===== src/rtl/demux4_dispatch_ctrl_if.sv =====
// Handshake bundle for demux4_dispatch_ctrl: upstream valid/ready stream, steering config,
// and the four-channel consumer side.
interface demux4_dispatch_ctrl_if #(
  parameter int DW = 8
);
  logic          IN_VALID;
  logic          IN_READY;
  logic [DW-1:0] IN_DATA;
  logic          MODE;
  logic [1:0]    CFG_SEL;
  logic [3:0]    CH_EN;
  logic [3:0]    OUT_VALID;
  logic [3:0]    OUT_READY;
  logic [DW-1:0] OUT_DATA;
  logic [1:0]    SEL;
  logic          BUSY;

  modport master (
    output IN_VALID, IN_DATA, MODE, CFG_SEL, CH_EN, OUT_READY,
    input  IN_READY, OUT_VALID, OUT_DATA, SEL, BUSY
  );

  modport slave (
    input  IN_VALID, IN_DATA, MODE, CFG_SEL, CH_EN, OUT_READY,
    output IN_READY, OUT_VALID, OUT_DATA, SEL, BUSY
  );
endinterface


===== src/rtl/demux4_dispatch_ctrl.sv =====
// One-word buffered 1-to-4 dispatcher: round-robin or fixed steering, drives SEL and one-hot valids.
// Optional per-channel saturating delivery counters when DEMUX4_DISPATCH_CNT_EN is defined.
module demux4_dispatch_ctrl #(
  parameter int DW = 8
`ifdef DEMUX4_DISPATCH_CNT_EN
  , parameter int CW = 8
`endif
) (
  input  logic                   CLK,
  input  logic                   RST,
  demux4_dispatch_ctrl_if.slave  bus
`ifdef DEMUX4_DISPATCH_CNT_EN
  , input  logic [1:0]           CNT_IDX
  , output logic [CW-1:0]        CNT_VAL
`endif
);

  typedef enum logic [0:0] {
    EMPTY = 1'b0,
    FULL  = 1'b1
  } state_t;

  state_t        state_r;
  state_t        state_s;
  logic [1:0]    ptr_r;
  logic [1:0]    sel_r;
  logic [DW-1:0] data_r;

  logic [1:0]    tgt_s;
  logic          notarget_s;
  logic          drain_s;
  logic          in_ready_s;
  logic          capture_s;
  logic [3:0]    out_valid_s;
  logic          busy_s;

  // Scan from the highest offset down so the lowest enabled offset from ptr wins.
  function automatic logic [1:0] rr_pick(input logic [1:0] ptr, input logic [3:0] en);
    logic [1:0] idx;
    logic [1:0] pick;
    pick = ptr;
    for (int k = 3; k >= 0; k--) begin
      idx = ptr + 2'(k);
      if (en[idx]) begin
        pick = idx;
      end
    end
    return pick;
  endfunction

  // Target channel selection and handshake qualifiers.
  always_comb begin
    tgt_s      = 2'd0;
    notarget_s = 1'b0;
    if (bus.MODE) begin
      tgt_s      = bus.CFG_SEL;
      notarget_s = 1'b0;
    end else begin
      tgt_s      = rr_pick(ptr_r, bus.CH_EN);
      notarget_s = (bus.CH_EN == 4'b0000);
    end
    drain_s    = (state_r == FULL) && bus.OUT_READY[sel_r];
    in_ready_s = !RST && !notarget_s && ((state_r == EMPTY) || drain_s);
    capture_s  = bus.IN_VALID && in_ready_s;
  end

  // State register.
  always_ff @(posedge CLK) begin
    if (RST) begin
      state_r <= EMPTY;
    end else begin
      state_r <= state_s;
    end
  end

  // Next-state logic; a drain with a simultaneous capture stays FULL.
  always_comb begin
    state_s = state_r;
    case (state_r)
      EMPTY:   state_s = capture_s ? FULL : EMPTY;
      FULL:    state_s = (drain_s && !capture_s) ? EMPTY : FULL;
      default: state_s = EMPTY;
    endcase
  end

  // Output decode from registered state only.
  always_comb begin
    busy_s      = (state_r == FULL);
    out_valid_s = 4'b0000;
    if (busy_s) begin
      out_valid_s = 4'b0001 << sel_r;
    end else begin
      out_valid_s = 4'b0000;
    end
  end

  // Held word, its channel, and the round-robin pointer (fixed mode leaves the pointer alone).
  always_ff @(posedge CLK) begin
    if (RST) begin
      data_r <= {DW{1'b0}};
      sel_r  <= 2'd0;
      ptr_r  <= 2'd0;
    end else if (capture_s) begin
      data_r <= bus.IN_DATA;
      sel_r  <= tgt_s;
      if (!bus.MODE) begin
        ptr_r <= tgt_s + 2'd1;
      end
    end
  end

  assign bus.IN_READY  = in_ready_s;
  assign bus.OUT_VALID = out_valid_s;
  assign bus.OUT_DATA  = data_r;
  assign bus.SEL       = sel_r;
  assign bus.BUSY      = busy_s;

`ifdef DEMUX4_DISPATCH_CNT_EN
  logic [CW-1:0] cnt_r [4];

  // Per-channel delivery counters, saturating at all-ones.
  always_ff @(posedge CLK) begin
    if (RST) begin
      for (int i = 0; i < 4; i++) begin
        cnt_r[i] <= {CW{1'b0}};
      end
    end else if (drain_s && (cnt_r[sel_r] != {CW{1'b1}})) begin
      cnt_r[sel_r] <= cnt_r[sel_r] + CW'(1);
    end
  end

  assign CNT_VAL = cnt_r[CNT_IDX];
`endif

endmodule


===== src/flat_wrapper.sv =====
// flat-port wrapper written by rule: the top's interface ports become plain ports
module demux4_dispatch_ctrl_flat 
#(
  parameter int DW = 8

)
  (CLK, RST, bus_IN_VALID, bus_IN_DATA, bus_MODE, bus_CFG_SEL, bus_CH_EN, bus_OUT_READY, bus_IN_READY, bus_OUT_VALID, bus_OUT_DATA, bus_SEL, bus_BUSY);
  demux4_dispatch_ctrl_if #(.DW(DW)) bus_i ();
  input  logic CLK;
  input  logic RST;
  input wire logic [$bits(bus_i.IN_VALID)-1:0] bus_IN_VALID;
  input wire logic [$bits(bus_i.IN_DATA)-1:0] bus_IN_DATA;
  input wire logic [$bits(bus_i.MODE)-1:0] bus_MODE;
  input wire logic [$bits(bus_i.CFG_SEL)-1:0] bus_CFG_SEL;
  input wire logic [$bits(bus_i.CH_EN)-1:0] bus_CH_EN;
  input wire logic [$bits(bus_i.OUT_READY)-1:0] bus_OUT_READY;
  output wire logic [$bits(bus_i.IN_READY)-1:0] bus_IN_READY;
  output wire logic [$bits(bus_i.OUT_VALID)-1:0] bus_OUT_VALID;
  output wire logic [$bits(bus_i.OUT_DATA)-1:0] bus_OUT_DATA;
  output wire logic [$bits(bus_i.SEL)-1:0] bus_SEL;
  output wire logic [$bits(bus_i.BUSY)-1:0] bus_BUSY;
  assign bus_i.IN_VALID = bus_IN_VALID;
  assign bus_i.IN_DATA = bus_IN_DATA;
  assign bus_i.MODE = bus_MODE;
  assign bus_i.CFG_SEL = bus_CFG_SEL;
  assign bus_i.CH_EN = bus_CH_EN;
  assign bus_i.OUT_READY = bus_OUT_READY;
  assign bus_IN_READY = bus_i.IN_READY;
  assign bus_OUT_VALID = bus_i.OUT_VALID;
  assign bus_OUT_DATA = bus_i.OUT_DATA;
  assign bus_SEL = bus_i.SEL;
  assign bus_BUSY = bus_i.BUSY;
  demux4_dispatch_ctrl #(.DW(DW)) u_core (.CLK(CLK), .RST(RST), .bus(bus_i));
endmodule

===== config.mk =====
export PLATFORM = ihp-sg13g2
export DESIGN_NAME = demux4_dispatch_ctrl_flat
export DESIGN_NICKNAME = d
export VERILOG_FILES = /design/src/rtl/demux4_dispatch_ctrl_if.sv /design/src/rtl/demux4_dispatch_ctrl.sv /design/src/flat_wrapper.sv
export SDC_FILE = /design/constraint.sdc
export NUM_CORES = 1
export LEC_CHECK = 0
export ABC_AREA = 1
export BUFFER_PORTS_ARGS = -buffer_cell sg13g2_buf_2
export CORE_AREA = 24 24 87 90
export CTS_CLUSTER_DIAMETER = 80
export DETAILED_ROUTE_END_ITERATION = 8
export DIE_AREA = 0 0 111 114
export HOLD_SLACK_MARGIN = 0.08
export PLACE_DENSITY = 0.72
export SLEW_MARGIN = 20
export SYNTH_ARGS = -nofsm -noshare
export SYNTH_HDL_FRONTEND = slang
export SYNTH_SLANG_ARGS = --single-unit

===== constraint.sdc =====
create_clock -name CLK -period 1.1 [get_ports CLK]
set_input_delay 0.22 -clock CLK [delete_from_list [all_inputs] [get_ports CLK]]
set_output_delay 0.22 -clock CLK [all_outputs]
set_load 0.05 [all_outputs]

===== ihp-sg13g2_excerpts/config.mk =====
# From ihp-sg13g2/config.mk (excerpt)
# A value set with ?= is a default, which the design's own settings replace.
export DONT_USE_CELLS += \
sg13g2_lgcp_1 \
sg13g2_sighold \
sg13g2_slgcp_1 \
sg13g2_dfrbp_2
export MIN_ROUTING_LAYER    ?= Metal2
export MAX_ROUTING_LAYER    ?= Metal5

===== ihp-sg13g2_excerpts/tech.lef =====
# From ihp-sg13g2/lef/sg13g2_tech.lef (excerpt)
LAYER Metal2
  TYPE ROUTING ;
  DIRECTION VERTICAL ;
  PITCH 0.48 ;
  WIDTH 0.20 ;
END Metal2
LAYER Metal3
  TYPE ROUTING ;
  DIRECTION HORIZONTAL ;
  PITCH 0.42 ;
  WIDTH 0.20 ;
END Metal3
LAYER Metal4
  TYPE ROUTING ;
  DIRECTION VERTICAL ;
  PITCH 0.48 ;
  WIDTH 0.20 ;
END Metal4
LAYER Metal5
  TYPE ROUTING ;
  DIRECTION HORIZONTAL ;
  PITCH 0.42 ;
  WIDTH 0.20 ;
END Metal5
# From ihp-sg13g2/lef/sg13g2_stdcell.lef (excerpt)
SITE CoreSite
  CLASS CORE ;
  SIZE 0.48 BY 3.78 ;
END CoreSite

===== ihp-sg13g2_excerpts/setRC.tcl =====
# From ihp-sg13g2/setRC.tcl (excerpt)
# Resistance in kohm and capacitance in pF, per um of wire. Final timing uses extracted values instead.
set_layer_rc -layer Metal2 -resistance 2.53519E-03 -capacitance 1.69121E-04
set_layer_rc -layer Metal3 -resistance 1.54329E-03 -capacitance 1.82832E-04
set_layer_rc -layer Metal4 -resistance 6.31424E-04 -capacitance 1.66454E-04
set_layer_rc -layer Metal5 -resistance 6.84051E-04 -capacitance 8.57431E-05
set_wire_rc -signal -resistance 2.07259E-03 -capacitance 1.73072E-04
set_wire_rc -clock -resistance 2.48603E-03 -capacitance 1.44812E-04

===== ihp-sg13g2_excerpts/cells.lib =====
/* An excerpt, not the whole library; the values are those that the flow read. It holds, for a
   selection of cell families, the type with the most instances after synthesis of run 1. It also
   covers part of the worst setup path after layout of run 1. Delay tables are given for some arcs
   of that path. Everything else is left out. */
/* ihp-sg13g2/lib/sg13g2_stdcell_typ_1p20V_25C.lib */
library (sg13g2_stdcell_typ_1p20V_25C) {
  delay_model : table_lookup;
  capacitive_load_unit (1,pf);
  leakage_power_unit : "1pW";
  time_unit : "1ns";
  voltage_unit : "1V";
  nom_temperature : 25;
  nom_voltage : 1.2;
  operating_conditions (sg13g2_stdcell_typ_1p20V_25C) {
    process : 1;
    temperature : 25;
    voltage : 1.2;
  }
  lu_table_template (TIMING_DELAY_7x7ds1) {
    variable_1 : input_net_transition;
    variable_2 : total_output_net_capacitance;
  }
  cell (sg13g2_a21oi_1) {
    area : 9.072;
    cell_leakage_power : 114.477;
    pin (Y) {
      direction : "output";
      function : "!((A1*A2)+B1)";
    }
    pin (A1) {
      direction : "input";
      capacitance : 0.00301392;
      rise_capacitance : 0.00298592;
      fall_capacitance : 0.00304192;
    }
    pin (A2) {
      direction : "input";
      capacitance : 0.00304949;
      rise_capacitance : 0.00309582;
      fall_capacitance : 0.00300316;
    }
    pin (B1) {
      direction : "input";
      capacitance : 0.00287829;
      rise_capacitance : 0.0029488;
      fall_capacitance : 0.00280779;
    }
  }
  cell (sg13g2_dfrbpq_2) {
    area : 50.8032;
    pin (Q) {
      direction : "output";
      function : "IQ";
      timing () {
        related_pin : "CLK";
        timing_sense : non_unate;
        timing_type : rising_edge;
        cell_fall (TIMING_DELAY_7x7ds1) {
          index_1 ("0.0186, 0.0966, 0.174, 0.3294, 0.6408, 1.263, 2.5074");
          index_2 ("0.001, 0.0468, 0.078, 0.1296, 0.216, 0.36, 0.6");
          values ( \
            "0.166796, 0.229169, 0.264228, 0.321604, 0.417295, 0.576601, 0.841756", \
            "0.204373, 0.266674, 0.301771, 0.359087, 0.454836, 0.614001, 0.879566", \
            "0.229688, 0.291984, 0.327085, 0.384473, 0.480137, 0.639458, 0.904642", \
            "0.266348, 0.328652, 0.363775, 0.42114, 0.516847, 0.676008, 0.941281", \
            "0.317347, 0.379652, 0.414753, 0.472102, 0.567793, 0.727, 0.992259", \
            "0.386113, 0.448498, 0.483598, 0.540978, 0.636648, 0.795895, 1.06114", \
            "0.47277, 0.535037, 0.570129, 0.627507, 0.723248, 0.882508, 1.14765" \
          );
        }
      }
    }
    pin (CLK) {
      direction : "input";
      capacitance : 0.00277906;
      rise_capacitance : 0.00297907;
      fall_capacitance : 0.00254571;
    }
    pin (D) {
      direction : "input";
      capacitance : 0.00142328;
      rise_capacitance : 0.00141333;
      fall_capacitance : 0.00143324;
    }
    pin (RESET_B) {
      direction : "input";
      capacitance : 0.00513072;
      rise_capacitance : 0.00514108;
      fall_capacitance : 0.00512209;
    }
    ff (IQ,IQN) {
      clear : "RESET_B'";
      clocked_on : "CLK";
      next_state : "D";
    }
  }
  cell (sg13g2_inv_1) {
    area : 5.4432;
    cell_leakage_power : 63.0032;
    pin (Y) {
      direction : "output";
      function : "!(A)";
    }
    pin (A) {
      direction : "input";
      capacitance : 0.00286745;
      rise_capacitance : 0.0029192;
      fall_capacitance : 0.00281571;
    }
  }
  cell (sg13g2_inv_4) {
    area : 10.8864;
    pin (Y) {
      direction : "output";
      function : "!(A)";
      timing () {
        related_pin : "A";
        timing_sense : negative_unate;
        timing_type : combinational;
        cell_rise (TIMING_DELAY_7x7ds1) {
          index_1 ("0.0186, 0.0966, 0.174, 0.3294, 0.6408, 1.263, 2.5074");
          index_2 ("0.001, 0.0936, 0.156, 0.2592, 0.432, 0.72, 1.2");
          values ( \
            "0.01671, 0.0844096, 0.127816, 0.19952, 0.319393, 0.519524, 0.852236", \
            "0.031066, 0.126824, 0.17191, 0.243966, 0.363921, 0.563875, 0.897199", \
            "0.0379709, 0.16034, 0.210845, 0.285806, 0.406411, 0.6062, 0.939507", \
            "0.0459545, 0.212193, 0.275806, 0.363018, 0.491678, 0.694287, 1.02737", \
            "0.0547583, 0.287164, 0.373185, 0.487323, 0.642389, 0.864387, 1.20605", \
            "0.0626853, 0.384039, 0.507319, 0.662527, 0.868879, 1.14411, 1.53181", \
            "0.0663318, 0.503964, 0.678712, 0.903827, 1.19042, 1.56368, 2.05668" \
          );
        }
      }
    }
    pin (A) {
      direction : "input";
      capacitance : 0.0112211;
      rise_capacitance : 0.0114223;
      fall_capacitance : 0.0110198;
    }
  }
  cell (sg13g2_nand2_1) {
    area : 7.2576;
    cell_leakage_power : 81.2456;
    pin (Y) {
      direction : "output";
      function : "!(A*B)";
    }
    pin (A) {
      direction : "input";
      capacitance : 0.00288593;
      rise_capacitance : 0.00292764;
      fall_capacitance : 0.00284422;
    }
    pin (B) {
      direction : "input";
      capacitance : 0.00297812;
      rise_capacitance : 0.00309603;
      fall_capacitance : 0.0028602;
    }
  }
}

; ---- Word-level counts from Yosys, hierarchy flattened
; Cells that the tools add are included.
[totals]
out_inout_bits = 16
register_bits = 13
input_bits = 22
wordCells = 47
[classes]
add_sub_neg = 4
shifts = 1
mux = 20
n_bitwise = 2
order_cmp = 5
n_reduce_logical = 11
[ops]
columns = cell, count
row1 = $lt 2x3->1 const B, 5
row2 = $bmux 1 s2, 5
row3 = $mux 2, 5
row4 = $mux 1, 8
row5 = $logic_and 1x1->1, 5
row6 = $add 2x1->2 const B, 2
row7 = $add 2x2->2 const B, 2
row8 = $logic_not 4->1, 1
row9 = $mux 4, 1
row10 = $shl 1x2->4 const A, 1
row11 = $logic_not 1->1, 3
row12 = $not 1->1, 2
row13 = $pmux 1 s2, 1
row14 = $reduce_and 2->1, 1
row15 = $logic_or 1x1->1, 1

; ---- Depth between registers and ports, before layout
; Gate-level depths: netlist of run 1.
[depth]
ltp_word = 10
ltp_mapped = 14
ltp_nobuf = 13

; ---- Least setup slack after synthesis of run 1
; Ideal clock, no wire load.
[synth_timing]
path_kind = register to register
startpoint = reg u_core.sel_r[1] (netlist: u_core.bus.SEL[1])
endpoint = reg u_core.ptr_r[1]
setup_slack_ns = -0.277
synth_period_minus_slack_ns = 1.377
setup_time_ns = 0.122
stages_incl_launch_ff = 10
arrival_ns = 1.255
required_ns = 0.978
n_path_buf = 0
cell_sequence = dfrbpq_1 > inv_2 > nor2_1 > a22oi_1 > nand4_1 > and2_1 > nand2_1 > nor2_1 > o21ai_1 > a21oi_2
[synth_via]
elab_chain_cells = 7
[synth_rtl]
columns = item, line
row1 = from (decl), demux4_dispatch_ctrl.sv:26  ; logic [1:0] sel_r;
row2 = from (signal assigned), demux4_dispatch_ctrl.sv:105  ; sel_r <= tgt_s;
row3 = $bmux 1 s2, demux4_dispatch_ctrl.sv:62  ; drain_s = (state_r == FULL) && bus.OUT_READY[sel_r];
row4 = $mux 1 (implied by the code), demux4_dispatch_ctrl.sv:62
row5 = $logic_and 1x1->1, demux4_dispatch_ctrl.sv:62
row6 = $logic_or 1x1->1, demux4_dispatch_ctrl.sv:63  ; in_ready_s = !RST && !notarget_s && ((state_r == EMPTY) || drain_s);
row7 = $logic_and 1x1->1, demux4_dispatch_ctrl.sv:63
row8 = via bus_IN_READY, flat_wrapper.sv:17  ; output wire logic [$bits(bus_i.IN_READY)-1:0] bus_IN_READY;
row9 = $logic_and 1x1->1, demux4_dispatch_ctrl.sv:64  ; capture_s = bus.IN_VALID && in_ready_s;
row10 = $reduce_and 2->1 (no line), --
row11 = to (signal assigned), demux4_dispatch_ctrl.sv:107  ; ptr_r <= tgt_s + 2'd1;
row12 = to (decl), demux4_dispatch_ctrl.sv:25  ; logic [1:0] ptr_r;
; The timed path passes the listed nets, and every way through them passes these cells. The select of a mux whose other input is x is not followed.
; A chain may end at the register's enable or synchronous reset.

; ---- Worst setup path after layout of run 1
[layout_timing]
startpoint = reg u_core.sel_r[1] (netlist: u_core.bus.SEL[1])
endpoint = out bus_IN_READY
[layout_via]
elab_chain_cells = 5
[layout_rtl]
columns = item, line
row1 = $bmux 1 s2, demux4_dispatch_ctrl.sv:62
row2 = $mux 1 (implied by the code), demux4_dispatch_ctrl.sv:62
row3 = $logic_and 1x1->1, demux4_dispatch_ctrl.sv:62
row4 = $logic_or 1x1->1, demux4_dispatch_ctrl.sv:63
row5 = $logic_and 1x1->1, demux4_dispatch_ctrl.sv:63
row6 = to (decl), flat_wrapper.sv:17
; Every way passes these cells. The select of a mux whose other input is x is not followed.

; ---- Cells and area after synthesis of run 1, for the excerpt's cell types
[synth_cell_usage]
columns = cell_type, count, area_um2
row1 = nand2_1, 17, 123.4
row2 = a21oi_1, 16, 145.2
row3 = inv_1, 15, 81.6
row4 = other types (21), 78, 1297.3
row5 = all cells, 126, 1647.4

; ---- Worst setup path after layout of run 1, arc by arc
; Loads are pin plus wire capacitance. Wire resistance can move a delay away from a plain table lookup.
[layout_path_start]
path_kind = register to output
launch_clock_arrival_ns = 0.1684
[layout_path_arcs]
columns = cell_type, arc, edges, wire_delay_in_ns, input_slew_ns, fanout, load_cap_pF, cell_delay_ns
row1 = dfrbpq_2, CLK to Q, rise to fall, 0.0000, 0.0742, 5, 0.0308, 0.2338
row2 = inv_4, A to Y, fall to rise, 0.0003, 0.0596, 3, 0.0152, 0.0369
row3 = nor2_2, B to Y, rise to fall, 0.0001, 0.0293, 1, 0.0036, 0.0259
row4 = a22oi_1, B2 to Y, fall to rise, 0.0000, 0.0265, 1, 0.0047, 0.0735
row5 = nand4_1, C to Y, rise to fall, 0.0000, 0.0776, 2, 0.0135, 0.1996
row6 = and2_2, A to X, fall to fall, 0.0002, 0.1778, 2, 0.0125, 0.1518
row7 = buf_2, A to X, fall to fall, 0.0001, 0.0385, 1, 0.0115, 0.0844
row8 = buf_8, A to X, fall to fall, 0.0002, 0.0304, 1, 0.0546, 0.0869
[layout_capture]
arrival_ns = 1.0634
required_ns = 0.8800
setup_slack_ns = -0.1834

==> results of run 1 <==
[layout make-up]
| class | count | area share |
|---|---|---|
| clock buffers | 3 | 0.0109 |
| clock inverters | 1 | 0.00218 |
| inverters | 17 | 0.0450 |
| multi-input cells | 91 | 0.345 |
| flip-flops and latches | 13 | 0.257 |
| tie cells | 13 | 0.0377 |
| repair buffers | 72 | 0.303 |
[kinds of logic after synthesis]
logic type / synth area share
AND/OR/NAND/NOR: 0.292
AO/OA/AOI/OAI: 0.175
buffers and inverters: 0.124
flip-flops: 0.387
XOR/XNOR: 0.0176
other: 0.00441
[through the flow]
| stage | power [uW] | instances | hold WS [ns] | util |
|---|---|---|---|---|
| global route | 1250 | 210 | 0.165 | 0.657 |
| global placement | 1000 | 193 | 0.279 | 0.595 |
| finish | 1190 | 210 | 0.182 | 0.657 |
| floorplan | 907 | 138 | 0.273 | - |
| detailed placement | 1010 | 193 | 0.284 | 0.595 |
| CTS | 1170 | 200 | 0.172 | 0.624 |
[what timing repair did]
| action | 4_1_cts | 5_1_grt |
|---|---|---|
| cloned | 0 | 0 |
| setup endpoints to repair | 11 | 16 |
| hold buffers | 0 | 0 |
| pin swaps | 3 | 5 |
| setup buffers | 3 | 10 |
| resized for setup | 6 | 12 |
[power by group through the flow]
stage                     Sequential, uW  Clock, uW  Combinational, uW
after floorplan                      748          0                159
after global placement               701          0                302
after detailed placement             703          0                310
after CTS                            688        158                327
after global routing                 690        178                385
final                                689        152                353
[worst reg2reg max path, stage delays in order, from the launching register on]
cell and delay (ns):
dfrbpq_2 0.23, inv_4 0.04, nor2_2 0.03, a22oi_1 0.07, nand4_1 0.20, and2_2 0.15
nand2_2 0.06, buf_8 0.09, buf_2 0.08, inv_2 0.03, o21ai_1 0.10, nor2_1 0.05
[layout by cell type (no fill, tap or decap)]
cell,instances
dfrbpq_1,10
tiehi,13
buf_2,40
buf_1,25
nand4_1,1
and2_1,1
nor3_1,8
nor3_2,1
inv_2,1
xor2_1,1
xnor2_1,1
nand2_2,10
a22oi_1,1
a21oi_2,5
nand2b_1,1
buf_8,7
nor2_1,11
or2_1,1
buf_4,2
dfrbpq_2,3
and2_2,1
inv_8,1
a21oi_1,12
nand3_1,8
inv_4,1
buf_16,1
inv_1,15
nor2_2,4
o21ai_1,13
nand2_1,11
[final timing paths]
| path | start | end | slack (ns) | cells after the start |
|---|---|---|---|---|
| setup reg to reg | u_core.bus.SEL[1]$_SDFFE_PP0P_ | u_core.bus.SEL[0]$_SDFFE_PP0P_ | -0.15 | 11 |
| setup / recovery | u_core.bus.SEL[1]$_SDFFE_PP0P_ | bus_IN_READY | -0.18 | 7 |
| hold / removal | RST | u_core.bus.BUSY$_SDFF_PP0_ | 0.18 | 2 |
| hold reg to reg | u_core.bus.OUT_DATA[2]$_SDFFE_PP0P_ | u_core.bus.OUT_DATA[2]$_SDFFE_PP0P_ | 0.30 | 2 |
[sequential cells by signal (all words and copies together) (netlist names)]
register and count:
u_core.bus.BUSY 1, u_core.bus.SEL 2, u_core.ptr_r 2, u_core.bus.OUT_DATA 8
[layer usage]
metal   wire (microns)  GRT usage
Metal4              33          0
Metal2            2560      0.117
Metal5               0          0
Metal3            1760     0.0699
==> reports/metrics.yaml, run 1 <==
fin_crit_ns: 1.28
drtAntennaViolNets: 0
end_kind: "output port"
synthTopCellsByArea: "dfrbpq_1 39%, a21oi_1 8.8%, nand2_1 7.5%"
cts_sinks: 13
synthCells: 126
hpwl_mm: 3.43
vias_per_cell: 4.96
yosys_register_bits: 13
violations: "negative setup slack"
powerDensity_mw_per_mm2: 478
power.share.clock: 0.127
seq_area_frac_synth: 0.387
period_share: 1.17
antenna_cells: 0
start_kind: "register"
gr-total-overflow: 0
cts-root-buf: "buf_2"
max_stage_delay_ns: 0.23
wl_mm: 4.35
htree_levels: 1
tns_ns: -1.42
final_layout_size_suffix_gt1_frac: 0.367
nets: 233
status: "finished, violations left"
tap_cells: 0
multi_input_area_sq_um: 862
hold_viol: 0
synth_area_per_cell_sq_um: 13.1
fin_skew_ns: 0.00161
seq_area_sq_um: 642
drcViolationCount: 0
rsz0062_at_grt: "yes"
core_area_sq_mm: 0.00380
fin_area_sq_mm: 0.00250
clkLatencyLatePin_ns: 0.17
postPlaceCellArea_sq_mm: 0.00226
synth_flop_cell: "dfrbpq_1"
die_height_microns: 114
start_util: 0.433
cp_top_family: "simple AND/OR/NAND/NOR gates"
ioPinCount: 38
areaGrowthSynthToFinish_pct: 51.8
worstMarginPinSlew_ns: 0.191
critPathKind: "register to output port"
drtIter0Drc: 52
synth_top_area_share: 0.387
clk_path_buf_depth: 2
dp_slack_ns: -0.0797
grt_first_pass_wirelength_mm: 6.34
grt_usage: 0.0452
max_freq_mhz: 779
hp-class: "primary input to register"
die_w_microns: 111
cp.required_ns: 0.88
drtPass1Iterations: 4
setup_violations: 13
report.final.slew_viol_count: 0
worst_slack_ns: -0.183
critPathArrivalTime_ns: 1.06
grt_start_max_net_pins: 9
cts_tree: "built"
die_area_sq_mm: 0.0127
peakVddDrop_mv: 4.34
num_vias: 1042
clk_pin_slew_ns: 0.07
routabilityCongestion: 0.565
synth_top_area_cell: "dfrbpq_1"
grt_pass1_vias: 1037
ys_types: 24
synth_common_cells: "17 x nand2_1, 16 x a21oi_1, 15 x inv_1, 14 x nor2_1"
synth.most_common_cell: "nand2_1"
cpMaxStageDelayCell: "dfrbpq_2"
n_fill_cell: 230
slew_headroom: 0.924
drv_fanout: 0
drv_cap: 0
rows: 16
cp_num_buf_inv: 3
p_seq_frac: 0.577
synth_area_sq_mm: 0.00165
io_buffer_count: 37
leakagePower_uw: 0.0927
swShare: 0.262
combPwrFrac: 0.296
power.internal_uw: 882
path_cells: "inv_4, nor2_2, a22oi_1, nand4_1, and2_2, buf_2, buf_8"
yosysWarnings: 1
worst-path-max-fanout: 5
p_switching_uw: 313
routedWlPerCell_microns: 20.7
cts_buffers: 3
grt_antenna_before_repair: 0
Power figures use the tool's default switching activity.
==> inputs of run 2 (changes only) <==
- PLACE_DENSITY: 0.72 -> 0.81
==> run 2 against run 1 <==
Against the previous run:
- the run still ends with negative setup slack unresolved
- setup slack gained 0.019 ns
- register-to-register slack is essentially flat
- first-iteration DRC count grew 100%
- die area is the same
- critical path type is now register to register
- clock-buffer cell count is the same
- sequential share of layout area shrank 0.26 points
- cell count shrank 0.48%
- clock skew is essentially flat
- maximum frequency grew 1.5%
- sequential cell count is the same
- core utilization grew 0.86 points
- global-route usage grew 0.44 points
==> reports/metrics.yaml, run 2 (synthesized netlist as in run 1, its figures left out) <==
status: "finished, violations left"
violations: "negative setup slack"
ioPinCount: 38  # unchanged
drv_fanout: 0  # unchanged
areaGrowthSynthToFinish_pct: 53.7
dp_slack_ns: -0.0708  # +0.00888 ns
clkLatencyLatePin_ns: 0.17  # about the same
cts-root-buf: "buf_2"
vias_per_cell: 5.40  # +8.9%
cts_buffers: 3  # unchanged
largest_reg_flops: 8  # unchanged
hp-class: "primary input to register"
fin_skew_ns: 0.00149  # -0.000122 ns
seq_area_sq_um: 644  # +0.28%
critPathArrivalTime_ns: 1.32  # +0.26 ns
cts_sinks: 13  # unchanged
clk_path_buf_depth: 2  # unchanged
grt_first_pass_wirelength_mm: 7.04  # +11%
hold_viol: 0  # unchanged
grt_antenna_before_repair: 0  # unchanged
combPwrFrac: 0.301  # +0.005
drcViolationCount: 0  # unchanged
htree_levels: 1  # unchanged
die_height_microns: 114  # unchanged
setup_violations: 13  # unchanged
fin_area_sq_mm: 0.00253  # +1.3%
fin_crit_ns: 1.26  # -0.0195 ns
finalPower_uw: 1210  # +1.5%
path_cells: "buf_8, buf_1, nand2_1, nand2_1, nand2_2, nand2_2, nand2_2, nand2_2, nand2_2, nand2_2, nand3_1, nand3_1, nand2_2, a21oi_2"
postPlaceCellArea_sq_mm: 0.00222  # -2.0%
ctsHoldBuffers: 0  # unchanged
fin_hold_ws_ns: 0.167  # -0.0144 ns
io_buffer_count: 37  # unchanged
die_area_sq_mm: 0.0127  # unchanged
grt_pass1_vias: 1076  # +3.8%
end_kind: "register"
worst_slack_ns: -0.164  # +0.0195 ns
report.final.slew_viol_count: 0  # unchanged
cp_common_cell: "nand2_2"
swShare: 0.274  # +0.0126
drv_cap: 0  # unchanged
slew_headroom: 0.919  # -0.00494
p_switching_uw: 333  # +6.4%
leakagePower_uw: 0.0983  # +6.0%
routedWlPerCell_microns: 22.6  # +9.1%
wl_mm: 4.73  # +8.6%
powerDensity_mw_per_mm2: 479  # +0.17%
start_util: 0.433  # unchanged
final_cell_mix: "38 x buf_2, 25 x buf_1, 15 x inv_1"
worstMarginPinSlew_ns: 0.204  # +0.0124 ns
period_share: 1.15  # -0.0177
drtIter0Drc: 106  # +100%
nets: 232  # -0.43%
core_area_sq_mm: 0.00380  # unchanged
grt_start_max_net_pins: 9  # unchanged
clk_pin_slew_ns: 0.08  # about the same
power.share.clock: 0.131  # +0.004
cts_tree: "built"
cpMaxStageDelayCell: "dfrbpq_2"
rows: 16  # unchanged
power.internal_uw: 880  # -0.25%
drtPass1Iterations: 4  # unchanged
final_layout_size_suffix_gt1_frac: 0.421  # +0.0544
gr-total-overflow: 0  # unchanged
tap_cells: 0  # unchanged
start_kind: "register"
rsz0062_at_grt: "yes"
n_fill_cell: 194  # -16%
worst-path-max-fanout: 8  # +3
multi_input_area_sq_um: 909  # +5.5%
grt_usage: 0.0496  # +0.00444
final_common_cell: "buf_2"
hpwl_mm: 3.53  # +2.8%
peakVddDrop_mv: 4.65  # +7.1%
routabilityCongestion: 0.563  # -0.39%
p_seq_frac: 0.568  # -0.009
max_stage_delay_ns: 0.22  # about the same
max_freq_mhz: 791  # +1.5%
cp.required_ns: 1.16  # +0.28 ns
num_vias: 1129  # +8.3%
critPathKind: "register to register"
die_w_microns: 111  # unchanged
antenna_cells: 0  # unchanged
drtAntennaViolNets: 0  # unchanged
[run 2: stage by stage]
stage	setup TNS, ns	instances	utilization
floorplan	-0.795	138	-
global route	-1.95	209	0.666
global placement	-0.0161	192	0.583
finish	-0.821	209	0.666
CTS	-0.184	205	0.623
detailed placement	-0.164	192	0.583
[run 2: critical path: cells and delay by family, from the launching register on]
family / cells / cell delay [ns]
AND/OR/NAND/NOR: 11 / 0.70
flip-flops: 1 / 0.22
buffers and inverters: 2 / 0.17
AO/OA/AOI/OAI: 1 / 0.07
[run 2: layer usage]
metal / wire [microns] / global-route usage / vias up
Metal2: 2750 / 0.145 / 502
Metal4: 225 / 0 / 0
Metal1: - / - / 578
Metal3: 1750 / 0.0648 / 49
Metal5: 0 / 0 / -
[run 2: layout make-up]
type,instances,share of cell area
Sequential cell,13,0.254
Multi-Input combinational cell,91,0.359
Clock inverter,1,0.00215
Clock buffer,3,0.0107
Timing Repair Buffer,71,0.292
Inverter,17,0.0444
Tie cell,13,0.0372
[run 2: power groups by stage]
stage	Combinational (uW)	Clock, uW	Sequential (uW)
2_1_floorplan	159	0	748
3_3_place_gp	291	0	701
3_5_place_dp	303	0	702
4_1_cts	324	162	689
5_1_grt	397	181	690
6_report	365	158	689
[run 2: timing repair]
item                       in CTS  in global routing
hold endpoints to repair        0                  0
setup endpoints to repair       7                 17
pin swaps                       5                 18
setup buffers                   9                  9
gates resized for setup        13                 27
[run 2: final timing paths]
check                                      start                                   to  slack (ns)  cells after the start
max reg2reg         u_core.ptr_r[0]$_SDFFE_PP0P_         u_core.ptr_r[1]$_SDFFE_PP0P_       -0.16                     14
min                                          RST           u_core.bus.BUSY$_SDFF_PP0_        0.17                      2
max                 u_core.ptr_r[0]$_SDFFE_PP0P_         u_core.ptr_r[1]$_SDFFE_PP0P_       -0.16                     14
min reg2reg  u_core.bus.OUT_DATA[0]$_SDFFE_PP0P_  u_core.bus.OUT_DATA[0]$_SDFFE_PP0P_        0.30                      2
